===== config.mk =====
export PLATFORM = ihp-sg13g2
export DESIGN_NAME = ins_encoder_r32i
export DESIGN_NICKNAME = d
export VERILOG_FILES = /design/src/rtl/ins_encoder_r32i.sv
export SDC_FILE = /design/constraint.sdc
export NUM_CORES = 1
export LEC_CHECK = 0
export ABC_CLOCK_PERIOD_IN_PS = 1800
export BUFFER_PORTS_ARGS = -buffer_cell sg13g2_buf_2
export CORE_MARGIN = 20
export CORE_UTILIZATION = 55
export DETAILED_ROUTE_END_ITERATION = 10
export PLACE_DENSITY = 0.81
export SYNTH_ARGS = -nofsm -noshare
export SYNTH_HDL_FRONTEND = slang
export SYNTH_SLANG_ARGS = --single-unit

===== constraint.sdc =====
create_clock -name clk -period 1.8 [get_ports clk]
set_input_delay 0.36 -clock clk [delete_from_list [all_inputs] [get_ports clk]]
set_output_delay 0.36 -clock clk [all_outputs]
set_load 0.05 [all_outputs]

===== src/rtl/ins_encoder_r32i.sv =====
// RV32I instruction encoder: packs field bundles into instruction words
// and streams them out with an auto-incrementing RAM byte address.
module ins_encoder_r32i #(
    parameter int dataW     = 32,
    parameter int ADDR_W    = 12,
    parameter int BASE_ADDR = 0
) (
    input  logic              clk,
    input  logic              nReset,
    input  logic              restart,
    input  logic              in_valid,
    output logic              in_ready,
    input  logic [3:0]        ins_class,
    input  logic [4:0]        rd,
    input  logic [4:0]        rs1,
    input  logic [4:0]        rs2,
    input  logic [2:0]        funct3,
    input  logic              alt,
    input  logic [dataW-1:0]  imm,
    output logic              out_valid,
    input  logic              out_ready,
    output logic [dataW-1:0]  out_word,
    output logic [ADDR_W-1:0] out_addr,
    output logic              err_valid,
    output logic [1:0]        err_code,
    output logic              wrapped
);

    typedef struct packed {
        logic [3:0]       insClass;
        logic [4:0]       rd;
        logic [4:0]       rs1;
        logic [4:0]       rs2;
        logic [2:0]       funct3;
        logic             alt;
        logic [dataW-1:0] imm;
    } fields_t;

    localparam logic [ADDR_W-1:0] baseAddr = ADDR_W'(BASE_ADDR);

    localparam logic [3:0] clOppi   = 4'd0;
    localparam logic [3:0] clOppr   = 4'd1;
    localparam logic [3:0] clLui    = 4'd2;
    localparam logic [3:0] clAuipc  = 4'd3;
    localparam logic [3:0] clJal    = 4'd4;
    localparam logic [3:0] clJalr   = 4'd5;
    localparam logic [3:0] clBranch = 4'd6;
    localparam logic [3:0] clLoad   = 4'd7;
    localparam logic [3:0] clStore  = 4'd8;

    localparam logic [6:0] opOppi   = 7'b0010011;
    localparam logic [6:0] opOppr   = 7'b0110011;
    localparam logic [6:0] opLui    = 7'b0110111;
    localparam logic [6:0] opAuipc  = 7'b0010111;
    localparam logic [6:0] opJal    = 7'b1101111;
    localparam logic [6:0] opJalr   = 7'b1100111;
    localparam logic [6:0] opBranch = 7'b1100011;
    localparam logic [6:0] opLoad   = 7'b0000011;
    localparam logic [6:0] opStore  = 7'b0100011;

    localparam logic [1:0] errClass = 2'd0;
    localparam logic [1:0] errRange = 2'd1;
    localparam logic [1:0] errAlign = 2'd2;
    localparam logic [1:0] errULow  = 2'd3;

    fields_t          s1Q;
    logic             s1Valid;
    logic             s1Adv;
    logic             accept;
    logic             xfer;
    logic [dataW-1:0] encWord;
    logic             encBad;
    logic [1:0]       encCode;
    logic             iFits;
    logic             bFits;
    logic             jFits;
    logic             shFits;

    assign s1Adv    = !out_valid || out_ready;
    assign in_ready = nReset && (!s1Valid || s1Adv);
    assign accept   = in_valid && in_ready;
    assign xfer     = out_valid && out_ready;

    // Signed-range fits: all bits above the field's sign bit must match it.
    assign iFits  = (&s1Q.imm[dataW-1:11]) || !(|s1Q.imm[dataW-1:11]);
    assign bFits  = (&s1Q.imm[dataW-1:12]) || !(|s1Q.imm[dataW-1:12]);
    assign jFits  = (&s1Q.imm[dataW-1:20]) || !(|s1Q.imm[dataW-1:20]);
    assign shFits = !(|s1Q.imm[dataW-1:5]);

    // Stage 1: capture the field bundle on handshake, drain when S2 takes it.
    always_ff @(posedge clk) begin
        if (!nReset) begin
            s1Valid <= 1'b0;
        end else if (restart) begin
            s1Valid <= 1'b0;
        end else if (accept) begin
            s1Valid <= 1'b1;
            s1Q     <= '{insClass: ins_class, rd: rd, rs1: rs1, rs2: rs2,
                         funct3: funct3, alt: alt, imm: imm};
        end else if (s1Adv) begin
            s1Valid <= 1'b0;
        end
    end

    // Encode the S1 bundle and classify it; U beats alignment beats range.
    always_comb begin
        encWord = '0;
        encBad  = 1'b0;
        encCode = errClass;
        unique case (s1Q.insClass)
            clOppi: begin
                if (s1Q.funct3[1:0] == 2'b01) begin
                    encWord = {1'b0, s1Q.alt & s1Q.funct3[2], 5'b0,
                               s1Q.imm[4:0], s1Q.rs1, s1Q.funct3,
                               s1Q.rd, opOppi};
                    if (!shFits) {encBad, encCode} = {1'b1, errRange};
                end else begin
                    encWord = {s1Q.imm[11:0], s1Q.rs1, s1Q.funct3,
                               s1Q.rd, opOppi};
                    if (!iFits) {encBad, encCode} = {1'b1, errRange};
                end
            end
            clOppr: begin
                encWord = {1'b0, s1Q.alt, 5'b0, s1Q.rs2, s1Q.rs1,
                           s1Q.funct3, s1Q.rd, opOppr};
            end
            clLui: begin
                encWord = {s1Q.imm[31:12], s1Q.rd, opLui};
                if (|s1Q.imm[11:0]) {encBad, encCode} = {1'b1, errULow};
            end
            clAuipc: begin
                encWord = {s1Q.imm[31:12], s1Q.rd, opAuipc};
                if (|s1Q.imm[11:0]) {encBad, encCode} = {1'b1, errULow};
            end
            clJal: begin
                encWord = {s1Q.imm[20], s1Q.imm[10:1], s1Q.imm[11],
                           s1Q.imm[19:12], s1Q.rd, opJal};
                if (s1Q.imm[0]) {encBad, encCode} = {1'b1, errAlign};
                else if (!jFits) {encBad, encCode} = {1'b1, errRange};
            end
            clJalr: begin
                encWord = {s1Q.imm[11:0], s1Q.rs1, 3'b000, s1Q.rd, opJalr};
                if (!iFits) {encBad, encCode} = {1'b1, errRange};
            end
            clBranch: begin
                encWord = {s1Q.imm[12], s1Q.imm[10:5], s1Q.rs2, s1Q.rs1,
                           s1Q.funct3, s1Q.imm[4:1], s1Q.imm[11], opBranch};
                if (s1Q.imm[0]) {encBad, encCode} = {1'b1, errAlign};
                else if (!bFits) {encBad, encCode} = {1'b1, errRange};
            end
            clLoad: begin
                encWord = {s1Q.imm[11:0], s1Q.rs1, s1Q.funct3,
                           s1Q.rd, opLoad};
                if (!iFits) {encBad, encCode} = {1'b1, errRange};
            end
            clStore: begin
                encWord = {s1Q.imm[11:5], s1Q.rs2, s1Q.rs1, s1Q.funct3,
                           s1Q.imm[4:0], opStore};
                if (!iFits) {encBad, encCode} = {1'b1, errRange};
            end
            default: begin
                encBad  = 1'b1;
                encCode = errClass;
            end
        endcase
    end

    // Stage 2: register good words for output, pulse the error flag for bad ones.
    always_ff @(posedge clk) begin
        if (!nReset) begin
            out_valid <= 1'b0;
            out_word  <= '0;
            err_valid <= 1'b0;
            err_code  <= errClass;
        end else if (restart) begin
            out_valid <= 1'b0;
            err_valid <= 1'b0;
        end else begin
            err_valid <= 1'b0;
            if (s1Adv) begin
                out_valid <= s1Valid && !encBad;
                if (s1Valid && !encBad) out_word <= encWord;
                if (s1Valid && encBad) begin
                    err_valid <= 1'b1;
                    err_code  <= encCode;
                end
            end
        end
    end

    // Write address: advance on each accepted word, flag the first wrap.
    always_ff @(posedge clk) begin
        if (!nReset || restart) begin
            out_addr <= baseAddr;
            wrapped  <= 1'b0;
        end else if (xfer) begin
            out_addr <= out_addr + ADDR_W'(4);
            if (&out_addr[ADDR_W-1:2]) wrapped <= 1'b1;
        end
    end

endmodule

* Word-level counts from Yosys, hierarchy flattened
Index checks and enable logic that the tools add are counted.
Storage, ports and cells: bits in registers 105, bits in latches 0, memory bits (writable) 0, ROM bits 0, input port bits 60, word-level logic and storage cells 87, memories kept 0
Cells by class: $add $sub $neg 1, $mul 0, divide/modulo/power cells 0, magnitude comparators 0, equal/unequal tests 9, shift operators 0, muxes and demuxes 23, bitwise logic cells 4, reduce and logical (&&, ||, !) cells 36
Operator list (number):
- one-hot mux 32 bit (9 select lines) | 1
- two-way mux 32 bit | 1
- OR reduction 27 bit | 1
- OR reduction 12 bit | 2
- AND reduction 21 bit | 1
- OR reduction 21 bit | 1
- AND reduction 20 bit | 1
- OR reduction 20 bit | 1
- equality test 4 x 3 -> 1 bit (second input constant) | 4
- two-way mux 1 bit | 15
- adder 12 x 3 -> 12 bit (second input constant) | 1
- AND reduction 12 bit | 1
- AND reduction 11 bit | 1
- one-hot mux 2 bit (5 select lines) | 1
- AND reduction 3 bit | 3
- equality test 4 x 2 -> 1 bit (second input constant) | 2
- two-way mux 2 bit | 4
- logical NOT 1 bit | 7
- logical OR 1 bit | 6
- one-hot mux 1 bit (6 select lines) | 1
- OR reduction 3 bit | 2
- logical AND 1 bit | 5
- equality test 4 x 1 -> 1 bit (second input constant) | 1
- equality test 4 bit (second input constant) | 1
- other kinds (6) | 9

* Depth between registers and ports, before layout
Gate-level depths: netlist of run 1.
word-level depth 9, mapped depth 12

* Worst setup path before layout of run 1
OpenSTA, ideal clock, no wires.
path type register to register, start point register out_addr[2], end point register out_addr[11], setup time 0.122 ns, data arrival time 1.291 ns, path slack 0.387 ns, stages on the path, launching flop included 8, clock period less this slack 1.413 ns, cell sequence dfrbpq_1 > nand4_1 > nor3_2 > nand3_1 > nor2_1 > nand3_1 > xor2_1 > nor2_1
On the way: cells in the longest elaborated chain, start to end 1
RTL lines:
- start, declared | RTL line 23 | output logic [ADDR_W-1:0] out_addr,
- start signal, assigned | RTL line 194 | out_addr <= baseAddr;
- start signal, assigned | RTL line 197 | out_addr <= out_addr + ADDR_W'(4);
- adder 12 x 3 -> 12 bit | RTL line 197
Every way passes these cells. A chain may end at the register's enable or synchronous reset.

* Worst setup path in the final report of run 1
start point register s1Q[10] in the netlist's numbering, end point register out_word[18]
On the way: cells in the longest elaborated chain, start to end 7, elaborated cells between the ends (all ways) 9
RTL lines:
- start, declared | RTL line 66 | fields_t s1Q;
- start signal, assigned | RTL line 98 | s1Q <= '{insClass: ins_class, rd: rd, rs1: rs1, rs2: rs2,
- OR reduction 27 bit | RTL line 88 | assign shFits = !(|s1Q.imm[dataW-1:5]);
- two-way mux 1 bit | RTL line 116 | if (!shFits) {encBad, encCode} = {1'b1, errRange};
- two-way mux 1 bit | RTL line 112 | if (s1Q.funct3[1:0] == 2'b01) begin
- one-hot mux 1 bit (6 select lines) (*) | RTL line 110 | unique case (s1Q.insClass)
- logical NOT 1 bit (*) | RTL line 182 | if (s1Valid && !encBad) out_word <= encWord;
- logical AND 1 bit (*) | RTL line 182
- AND reduction 3 bit (no source line) (*)
- end signal, assigned | RTL line 182
- end, declared | RTL line 22 | output logic [dataW-1:0] out_word,
Every way passes the cells marked *; elsewhere a longest branch is shown, timed or not.

==> metrics.log, run 1 <==
INFO  metric design.final.nets = 809
INFO  metric holdCritStartpoint = ins_class[2]
INFO  metric synth_seq_area_share = 0.5254
INFO  metric post_synth_inst_count = approximately 510
INFO  metric tapcell.inserted = 0
INFO  metric die_height = 171.5 um
INFO  metric violations = max-fanout violations
INFO  metric worst_skew_pair.late_latency = roughly 0.34 ns
INFO  metric detail-route-antenna-nets = 0
INFO  metric global_route.usage.total = 0.08591
INFO  metric port_buffers = 107
INFO  metric count_of_final_setup_violators = 0
INFO  metric timing.reg2reg.worst_path_depth = 9
INFO  metric tmin_final = 1.636 ns
INFO  metric cts-root-buf = sg13g2_buf_4
INFO  metric timing.critical_path.required = 2.01 ns
INFO  metric final_layout_size_suffix_gt1_frac = 0.2100
INFO  metric initial_utilization = 0.5647
INFO  metric synth.top_cells.by_count = sg13g2_dfrbpq_1 (102), sg13g2_mux2_1 (59), sg13g2_nor2_1 (39)
INFO  metric tritoncts = done
INFO  metric route.vias.total = 4215
INFO  metric cts_hold_buffers = 0
INFO  metric unrepaired_setup_endpoints_after_global_routing = no
INFO  metric cts_made_buffers = 17
INFO  metric cp-start-kind = register
INFO  metric drt-vias-per-instance = 5.568
INFO  metric mappedNetlistArea = 9511 um^2
INFO  metric ys_types = 36
INFO  metric finalCritPeriodShare = 0.9087
INFO  metric fmax = slightly above 0.6 GHz
INFO  metric peakVddDrop = 7.324 mV
INFO  metric die_width = 171.5 um
INFO  metric hpwlAfterDp = ~15 mm
INFO  metric fanout_violations = 1
INFO  metric place_ws = 0.006159 ns
INFO  metric globalRoute.totalOverflow = 0
INFO  metric syn-mean-instance-area = 18.72 um^2
INFO  metric ctsLongestPathBuffers = 2
INFO  metric ys_dominant_reg_cell = sg13g2_dfrbpq_1
INFO  metric crit_buf_inv = 2
INFO  metric status = complete, but fails checks
INFO  metric synth_most_common_cell = sg13g2_dfrbpq_1
INFO  metric crit_path_max_fanout = 8
INFO  metric grt_first_pass_wirelength = 28.52 mm
INFO  metric relSlewSlack = 0.8711
INFO  metric numClockSinks = a little over 100
INFO  metric timing.hold.worst_path_depth = 3
INFO  metric design.portCount = 110
INFO  metric critical-path-top-delay-family = simple AND/OR/NAND/NOR gates
INFO  metric hold_viol_final = 0
INFO  metric worst_slack = 0.1644 ns
INFO  metric firstDrtPassIters = 4
INFO  metric fp.dieArea = 29410 um^2
INFO  metric clkTransAtPathRegs = 0.04 ns
INFO  metric synth_area_leader_cell = sg13g2_dfrbpq_1
INFO  metric route.detailed.wl_per_inst = 24.67 um
INFO  metric timing.rr.start = s1Q[10]$_DFFE_PP_
INFO  metric static-leakage-power = 387.2 nW
INFO  metric site_rows = 34
INFO  metric grt_start_max_net_pins = 17
INFO  metric route.final.wire_length = ~19 mm
INFO  metric cap_violations = 0
INFO  metric category_of_the_worst_setup_path_capture_point = register
INFO  metric worst_hold_path_type = in2reg
INFO  metric setup_total_negative_slack = 0 ns
INFO  metric cp_data_arrival_time = 1.84 ns
INFO  metric antenna_found_initial = 0
INFO  metric timing.critical_path.slowest_cell_delay = roughly 0.22 ns
INFO  metric crit_path_start = s1Q[10]$_DFFE_PP_
INFO  metric clock_skew = 0.007641 ns
INFO  metric drv_slew = 0
INFO  metric core_region_area = 16840 um^2
INFO  metric netlist_top_cells_area = sg13g2_dfrbpq_1 (53%), sg13g2_mux2_1 (11%), sg13g2_a21oi_1 (3.6%)
INFO  metric area_growth_syn_to_layout = 22.74%
INFO  metric worstPathCellList = nor4_2, nand4_1, a22oi_1, nand2_2, nor4_2, buf_2, buf_2, nor2_1, nor3_2
INFO  metric crit_cells = 9
INFO  metric power_density = between 400 and 500 nW/um^2
INFO  metric transition_at_the_pin_with_the_smallest_max_transition_slack = 0.3232 ns
INFO  metric remaining_drc_errors = 0
INFO  metric critPathKind = reg2reg
INFO  metric vias_in_the_first_global_route = 4340
INFO  metric number_of_warnings_reported_in_the_yosys_synthesis_log = 1
INFO  metric finalWeightedCongestion = 0.5062
INFO  metric drtIter0Drc = 225
INFO  metric ys_seq_elements = 102
INFO  metric synth.top_cell.area_share = 0.5254
INFO  metric num_antenna_cells = 0
INFO  metric htreeDepth = 4
INFO  metric cpMaxStageDelayCell = sg13g2_dfrbpq_1
[worst register-to-register path: cells and delay by family (launching register included)]
family          cells  stage delay (ns)
flops               1             0.22
buf+inv             2             0.30
simple gates        6             0.80
compound gates      1             0.19
[sequential cells by signal (all words and copies together), names as in the netlist]
name       cells
err_code       2
err_valid      1
out_addr      10
out_valid      1
out_word      31
s1Q           55
s1Valid        1
wrapped        1
[through the flow]
step / total power [mW] / utilization / hold WS, ns / instance area (um^2) / instances
3_5_place_dp: 4.369 / 0.6632 / 0.2879 / 11170 / 726
4_1_cts: 5.612 / 0.6910 / 0.1766 / 11640 / 755
5_1_grt: 5.794 / 0.6932 / 0.1711 / 11670 / 757
2_1_floorplan: 4.132 / - / 0.2979 / 10250 / 610
3_3_place_gp: 4.335 / 0.6632 / 0.2856 / 11170 / 726
6_report: 5.594 / 0.6932 / 0.1891 / 11670 / 757
[worst paths after layout]
check                                    to  slack, ns
setup / recovery  out_word[18]$_SDFFE_PN0P_       0.16
setup reg to reg  out_word[18]$_SDFFE_PN0P_       0.16
hold reg to reg        wrapped$_SDFFE_PP0P_       0.30
hold / removal            s1Q[53]$_DFFE_PP_       0.19
[cell families after synthesis]
group	count (synthesis)	share of synthesized area
AND/OR/NAND/NOR	184	0.1822
flip-flops	102	0.5254
AO/OA/AOI/OAI	100	0.1033
multiplexers	59	0.1126
buffers and inverters	49	0.05666
XOR/XNOR	12	0.01832
other	2	0.001526
[routing by layer]
metal,vias to the layer above,track usage,wire length (um)
Metal5,-,0,90
Metal3,97,0.1310,7916
Metal1,2245,-,-
Metal2,1867,0.2234,10110
Metal4,6,0,556
[power breakdown]
part / switching [mW] / internal [mW] / total (mW)
clock network: 0.553 / 0.688 / 1.24
logic: 0.435 / 0.388 / 0.823
registers: 0.172 / 3.36 / 3.53
total: 1.16 / 4.43 / 5.59
[layout make-up]
cell class / count / area [um^2]
sequential: 102 / 4997
tie: 104 / 754.8
clock buffer: 17 / 391.9
clock inverter: 10 / 54.43
inverter: 10 / 58.06
timing repair buffer: 159 / 1450
fill: 812 / 5167
multi-input combinational: 355 / 3968
[repair_timing]
action	CTS	global route
setup buffers	2	2
gates resized for setup	0	7
setup endpoints to repair	6	24
pin swaps	1	1
[cell usage in the layout, fill, tap and decap left out, types with 3 or more instances in the layout]
master,count
sg13g2_buf_1,37
sg13g2_buf_2,115
sg13g2_inv_1,18
sg13g2_a22oi_1,30
sg13g2_mux2_1,59
sg13g2_a21oi_1,38
sg13g2_nand4_1,6
sg13g2_nor3_1,11
sg13g2_tiehi,102
sg13g2_dfrbpq_1,102
sg13g2_nand2b_1,35
sg13g2_a221oi_1,4
sg13g2_nand3_1,7
sg13g2_nor2_1,39
sg13g2_nor3_2,7
sg13g2_and4_1,3
sg13g2_o21ai_1,28
sg13g2_buf_4,4
sg13g2_and2_1,17
sg13g2_nor2b_1,8
sg13g2_nor4_2,6
sg13g2_xor2_1,6
sg13g2_xnor2_1,6
sg13g2_buf_8,20
sg13g2_nand2_1,31
No activity file was read; power rests on OpenSTA's default activity.
==> run 2: changes to the inputs <==
- ABC_AREA: not set -> 1
==> run 2 against run 1 <==
Against the previous run: the flow still finishes with violations (max-fanout violations); maximum frequency increased by 0.61%; synthesized cell count increased by 14%; largest cell class unchanged; sequential share of layout area increased by 0.49 points; sequential cell count unchanged; critical path type unchanged; register-to-register slack about the same.
==> metrics.log, run 2 <==
INFO  metric status = complete, but fails checks
INFO  metric violations = max-fanout violations
INFO  metric unrepaired_setup_endpoints_after_global_routing = no
INFO  metric numClockSinks = 102
INFO  metric crit_path_max_fanout = 8
INFO  metric syn-mean-instance-area = about 16 um^2
INFO  metric synth.top_cell.area_share = 0.5371
INFO  metric route.detailed.wl_per_inst = about 23 um
INFO  metric seqPwrFrac = 0.642
INFO  metric drt-vias-per-instance = about 5.4
INFO  metric hold_viol_final = 0
INFO  metric ys_seq_elements = 102
INFO  metric synth_compound_area_frac = 0.09471
INFO  metric mappedNetlistArea = 9304 um^2
INFO  metric transition_at_the_pin_with_the_smallest_max_transition_slack = 0.2633 ns
INFO  metric ctsLongestPathBuffers = 2
INFO  metric cts_resized = 0
INFO  metric synth_area_leader_cell = sg13g2_dfrbpq_1
INFO  metric placed_area = 11100 um^2
INFO  metric timing.reg2reg.worst_path_depth = 14
INFO  metric route.metal4.wl = 803 um
INFO  metric largest_register_ff_count = 55
INFO  metric ys_types = 30
INFO  metric switching_share = 0.2054
INFO  metric final_layout_size_suffix_gt1_frac = 0.1767
INFO  metric synth_xor_xnor_area_share = 0
INFO  metric cell_area_after_layout = 11540 um^2
INFO  metric firstDrtPassIters = 4
INFO  metric critPathKind = reg2reg
INFO  metric remaining_drc_errors = 0
INFO  metric cts-root-buf = sg13g2_buf_4
INFO  metric post_synth_inst_count = 581
INFO  metric layout.core_utilization = 0.7139
INFO  metric fmax = 0.6151 GHz
INFO  metric synth_seq_area_share = 0.5371
INFO  metric tapcell.inserted = 0
INFO  metric pwr-share-comb = 0.125
INFO  metric clock_skew = ~0.0032 ns
INFO  metric ys_dominant_reg_cell = sg13g2_dfrbpq_1
INFO  metric route.final.wire_length = 19.27 mm
INFO  metric num_antenna_cells = 0
INFO  metric vias_in_the_first_global_route = 4617
INFO  metric globalRoute.totalOverflow = 0
INFO  metric die_width = 170.1 um
INFO  metric worst_skew_pair.late_latency = 0.34 ns
INFO  metric grt_start_max_net_pins = 17
INFO  metric timing.hold.worst_path_depth = 3
INFO  metric detail-route-antenna-nets = 0
INFO  metric synth_comb_area_leader = simple AND/OR/NAND/NOR gates
INFO  metric netlist_top_cells_area = sg13g2_dfrbpq_1 (54%), sg13g2_nor2_1 (8.2%), sg13g2_mux2_1 (6.6%)
INFO  metric layout_common_cells = sg13g2_buf_2 (112), sg13g2_nor2_1 (105), sg13g2_dfrbpq_1 (102), sg13g2_tiehi (102), sg13g2_nand2_1 (80)
INFO  metric count_of_final_setup_violators = 0
INFO  metric tritoncts = done
INFO  metric area_growth_syn_to_layout = 24.04%
INFO  metric nFillCells = ~770
INFO  metric fanout_violations = 1
INFO  metric route.vias.total = 4517
INFO  metric relSlewSlack = 0.8950
INFO  metric setup_total_negative_slack = 0 ns
INFO  metric design.portCount = 110
INFO  metric core_region_area = approximately 16000 um^2
INFO  metric final_common_cell = sg13g2_buf_2
INFO  metric cp-start-kind = register
INFO  metric worst_hold_path_type = in2reg
INFO  metric hpwlAfterDp = 15.90 mm
INFO  metric die_height = roughly 170 um
INFO  metric finalWeightedCongestion = a little over 0.5
INFO  metric post_synth_and_or_nand_nor_area_fraction = 0.2362
INFO  metric top_regs = s1Q: 55 flops, out_word: 31 flops, out_addr: 10 flops
INFO  metric yosys-mux-area-fraction = 0.06631
INFO  metric synth.top_cells.by_count = sg13g2_nor2_1 (105), sg13g2_dfrbpq_1 (102), sg13g2_nand2_1 (80)
INFO  metric design.final.nets = between 800 and 900
INFO  metric share_of_total_power_in_the_clock_network = 0.233
INFO  metric metal2_length = 10.16 mm
INFO  metric cts_made_buffers = 17
INFO  metric port_buffers = 107
INFO  metric global_route.usage.total = 0.09191
INFO  metric hold_ws = 0.1920 ns
INFO  metric site_rows = 33
INFO  metric initial_utilization = 0.5755
INFO  metric finalCritPeriodShare = 0.9031
INFO  metric cap_violations = 0
INFO  metric post_cts.repair.setup_buffers = 0
INFO  metric routed-wl-metal3 = 8.303 mm
INFO  metric timing.critical_path.required = 2.03 ns
INFO  metric switchingPower = 1.106 mW
INFO  metric drv_slew = 0
INFO  metric antenna_found_initial = 0
INFO  metric drtIter0Drc = 285
INFO  metric power_density = between 400 and 500 nW/um^2
INFO  metric cp_data_arrival_time = 1.85 ns
INFO  metric number_of_warnings_reported_in_the_yosys_synthesis_log = 1
INFO  metric cell_internal_pwr = 4.275 mW
INFO  metric clkTransAtPathRegs = 0.04 ns
INFO  metric static-leakage-power = 351.2 nW
INFO  metric peakVddDrop = 6.281 mV
INFO  metric htreeDepth = 4
INFO  metric top_register = s1Q
INFO  metric synth_most_common_cell = sg13g2_nor2_1
INFO  metric category_of_the_worst_setup_path_capture_point = register
INFO  metric grt_first_pass_wirelength = 30.08 mm
INFO  metric tmin_final = 1.626 ns
INFO  metric fp.dieArea = 28920 um^2
INFO  metric cts_hold_buffers = 0
==> run 2: cell types whose count changed after synthesis, sizes merged, moves of 12 or more <==
cell    delta
a21oi     +27
a22oi     -12
and2      -14
inv       +36
mux2      -25
nand2     +51
nand2b    -31
nand3     +31
nor2      +67
o21ai     -26
==> run 2: cells by family after synthesis <==
logic type | Yosys count
DFF | 102
muxes | 34
buffers and inverters | 78
and+or+nand+nor | 275
other | 2
AOI/OAI and AO/OA | 90
==> run 2: metrics by stage <==
stage,std cells,power (mW),setup WS [ns]
after floorplan,683,3.949,0.1706
after global placement,805,4.113,0.3077
after detailed placement,805,4.142,0.2150
after CTS,832,5.389,0.1928
after global routing,832,5.571,0.05469
final,832,5.381,0.1743
==> run 2: area by class of cell <==
| type | count | area [um^2] | share of cell area |
|---|---|---|---|
| timing repair buffer | 154 | 1393 | 0.1207 |
| inverter | 46 | 254.0 | 0.02201 |
| clock buffer | 17 | 391.9 | 0.03396 |
| multi-input combinational | 399 | 3696 | 0.3202 |
| clock inverter | 10 | 54.43 | 0.004716 |
| sequential | 102 | 4997 | 0.4330 |
| tie | 104 | 754.8 | 0.06540 |
==> run 2: worst paths after layout <==
check | start | endpoint | slack, ns
min reg2reg | out_word[18]$_SDFFE_PN0P_ | out_word[18]$_SDFFE_PN0P_ | 0.29
min | rs2[4] | s1Q[40]$_DFFE_PP_ | 0.19
max reg2reg | s1Q[24]$_DFFE_PP_ | out_word[27]$_SDFFE_PN0P_ | 0.17
max | s1Q[24]$_DFFE_PP_ | out_word[27]$_SDFFE_PN0P_ | 0.17
==> run 2: worst max-delay path, stage by stage, from the launching register on <==
cell             delay (ns)
sg13g2_dfrbpq_1        0.22
sg13g2_nor2_1          0.08
sg13g2_nand2_1         0.08
sg13g2_nor2_1          0.13
sg13g2_nand2_1         0.08
sg13g2_nor2b_1         0.08
sg13g2_nor2b_1         0.06
sg13g2_a21oi_1         0.10
sg13g2_nand2_2         0.08
sg13g2_nor2_2          0.09
sg13g2_buf_2           0.14
sg13g2_buf_1           0.17
sg13g2_nand3_1         0.10
sg13g2_nand2_1         0.06
sg13g2_nor2_1          0.04
==> run 2: routing by layer <==
metal,part of all wire,vias to the layer above,GRT usage
Metal1,-,2388,-
Metal2,0.53,1995,0.2356
Metal3,0.43,134,0.1429
Metal4,0.042,0,0
Metal5,0,-,0
==> run 2: power by group through the flow <==
stage                     Clock [mW]  Combinational, mW  Sequential (mW)
final                           1.26              0.671             3.46
after global routing            1.36              0.741             3.47
after CTS                       1.27              0.661             3.45
after detailed placement           0              0.656             3.49
after global placement             0              0.637             3.48
after floorplan                    0              0.485             3.46
==> run 3: changes to the inputs <==
- ABC_CLOCK_PERIOD_IN_PS: 1800 -> 2000
- clock period: 1.8 -> 2 ns (I/O delays scaled with it)
==> run 3 against run 2 <==
Against the previous run: the run still ends with max-fanout violations unresolved; sequential share of layout area grew 0.28 points; clock power is 11% lower; via count decreased by 1.8%; global-route usage is 0.30 points lower; clock-buffer cell count is the same; final cell count down 0.36%; critical path depth is the same; critical path type unchanged.
==> metrics.log, run 3 (synthesized netlist as in run 2, its figures left out) <==
INFO  metric clkTransAtPathRegs = 0.04 ns
INFO  metric crit_path_max_fanout = 8
INFO  metric hpwlAfterDp = 15.37 mm
INFO  metric cap_violations = 0
INFO  metric die_height = 170.1 um
INFO  metric die_width = between 150 and 200 um
INFO  metric count_of_final_setup_violators = 0
INFO  metric post_cts.repair.setup_buffers = 0
INFO  metric vias_in_the_first_global_route = 4619
INFO  metric power_density = 419.3 nW/um^2
INFO  metric fmax = 0.5791 GHz
INFO  metric top_regs = s1Q: 55 flops, out_word: 31 flops, out_addr: 10 flops
INFO  metric finalWeightedCongestion = 0.5170
INFO  metric route.metal4.wl = 614 um
INFO  metric firstDrtPassIters = 4
INFO  metric cts-root-buf = sg13g2_buf_4
INFO  metric total_power = 4.809 mW
INFO  metric design.final.nets = between 800 and 900
INFO  metric detail-route-antenna-nets = 0
INFO  metric category_of_the_worst_setup_path_capture_point = register
INFO  metric status = complete, but fails checks
INFO  metric instances_no_fill = 829
INFO  metric top_register = s1Q
INFO  metric port_buffers = between 100 and 150
INFO  metric route.detailed.wl_per_inst = ~22 um
INFO  metric fp.dieArea = 28920 um^2
INFO  metric routed-wl-metal3 = approximately 8 mm
INFO  metric timing.critical_path.required = between 2 and 2.5 ns
INFO  metric numClockSinks = 102
INFO  metric drv_slew = 0
INFO  metric route.final.wire_length = around 19 mm
INFO  metric static-leakage-power = 353.1 nW
INFO  metric htreeDepth = 4
INFO  metric antenna_found_initial = 0
INFO  metric route.vias.total = approximately 4400
INFO  metric worst_hold_path_type = in2reg
INFO  metric worst_skew_pair.late_latency = roughly 0.34 ns
INFO  metric site_rows = 33
INFO  metric layout.core_utilization = 0.7093
INFO  metric peakVddDrop = 5.405 mV
INFO  metric cts_hold_buffers = 0
INFO  metric initial_utilization = 0.5755
INFO  metric clock_skew = 0.003847 ns
INFO  metric grt_start_max_net_pins = 17
INFO  metric violations = max-fanout violations
INFO  metric cts_resized = 0
INFO  metric unrepaired_setup_endpoints_after_global_routing = no
INFO  metric critPathKind = reg2reg
INFO  metric cp-start-kind = register
INFO  metric tritoncts = done
INFO  metric tapcell.inserted = 0
INFO  metric layout_common_cells = sg13g2_buf_2 (110), sg13g2_nor2_1 (105), sg13g2_dfrbpq_1 (102), sg13g2_tiehi (102), sg13g2_nand2_1 (80)
INFO  metric global_route.usage.total = 0.08894
INFO  metric grt_first_pass_wirelength = 29.30 mm
INFO  metric cp_data_arrival_time = between 1.5 and 2 ns
INFO  metric finalCritPeriodShare = 0.8633
INFO  metric cts_made_buffers = 17
INFO  metric setup_total_negative_slack = 0 ns
INFO  metric final_common_cell = sg13g2_buf_2
INFO  metric final_layout_size_suffix_gt1_frac = 0.1713
INFO  metric tmin_final = approximately 1.7 ns
INFO  metric num_antenna_cells = 0
INFO  metric placedCellCount = 802
INFO  metric metal2_length = between 10 and 15 mm
INFO  metric transition_at_the_pin_with_the_smallest_max_transition_slack = roughly 0.35 ns
INFO  metric drtIter0Drc = 262
INFO  metric nFillCells = 779
INFO  metric hold_ws = 0.2398 ns
INFO  metric design.portCount = between 100 and 150
INFO  metric fanout_violations = 1
INFO  metric ctsLongestPathBuffers = 2
INFO  metric remaining_drc_errors = 0
INFO  metric hold_viol_final = 0
INFO  metric largest_register_ff_count = 55
INFO  metric relSlewSlack = 0.8590
INFO  metric area_growth_syn_to_layout = 23.24%
INFO  metric drt-vias-per-instance = between 5 and 6
INFO  metric globalRoute.totalOverflow = 0
INFO  metric core_region_area = 16170 um^2
## run 3: cell types whose count changed in the layout (fill, tap and decap cells not counted)
cell,before,now
sg13g2_buf_1,37,39
sg13g2_buf_2,112,110
sg13g2_buf_8,20,17
## run 3: worst paths after layout
check	from	slack, ns	cells after the start	endpoint
worst min register to register	out_word[26]$_SDFFE_PN0P_	0.29	2	out_word[26]$_SDFFE_PN0P_
worst min-delay path	funct3[0]	0.24	3	s1Q[33]$_DFFE_PP_
worst max-delay path	s1Q[29]$_DFFE_PP_	0.27	14	out_word[16]$_SDFFE_PN0P_
worst max register to register	s1Q[29]$_DFFE_PP_	0.27	14	out_word[16]$_SDFFE_PN0P_
## run 3: layout make-up
| cell class | count | area (um^2) | area share |
|---|---|---|---|
| inverter | 46 | 254.0 | 0.02215 |
| sequential | 102 | 4997 | 0.4358 |
| multi-input combinational | 399 | 3696 | 0.3223 |
| clock buffer | 17 | 391.9 | 0.03418 |
| clock inverter | 10 | 54.43 | 0.004747 |
| tie | 104 | 754.8 | 0.06582 |
| timing repair buffer | 151 | 1319 | 0.1150 |
## run 3: metal layers
metal / up-vias / global-route usage / share of wire
Metal5: - / 0 / 0
Metal4: 0 / 0.0009537 / 0.033
Metal3: 91 / 0.1359 / 0.43
Metal2: 1965 / 0.2302 / 0.54
Metal1: 2380 / - / -
## run 3: worst max-delay path, stage by stage, from the launching register on
cell and delay [ns]:
sg13g2_dfrbpq_1 0.22, sg13g2_nand2_1 0.07, sg13g2_nor2_1 0.09, sg13g2_nand2b_1 0.07, sg13g2_nor2b_1 0.11, sg13g2_nand2_1 0.09
sg13g2_nand2_2 0.06, sg13g2_nand2_1 0.05, sg13g2_nand2_1 0.05, sg13g2_nand2_2 0.07, sg13g2_nor2_2 0.14, sg13g2_buf_1 0.19
sg13g2_buf_1 0.19, sg13g2_a21oi_1 0.12, sg13g2_nor2_1 0.08
## run 3: where the power goes
group	switching, mW	internal, mW
clock	0.500	0.619
sequential	0.115	2.99
combinational	0.353	0.231
total	0.967	3.84
## run 3: through the flow
step                setup WS, ns  cell area [um^2]
global placement          0.3502             11020
finish                    0.2733             11470
global route             0.07493             11470
detailed placement        0.2960             11020
CTS                       0.2834             11470
floorplan                 0.3306             10040
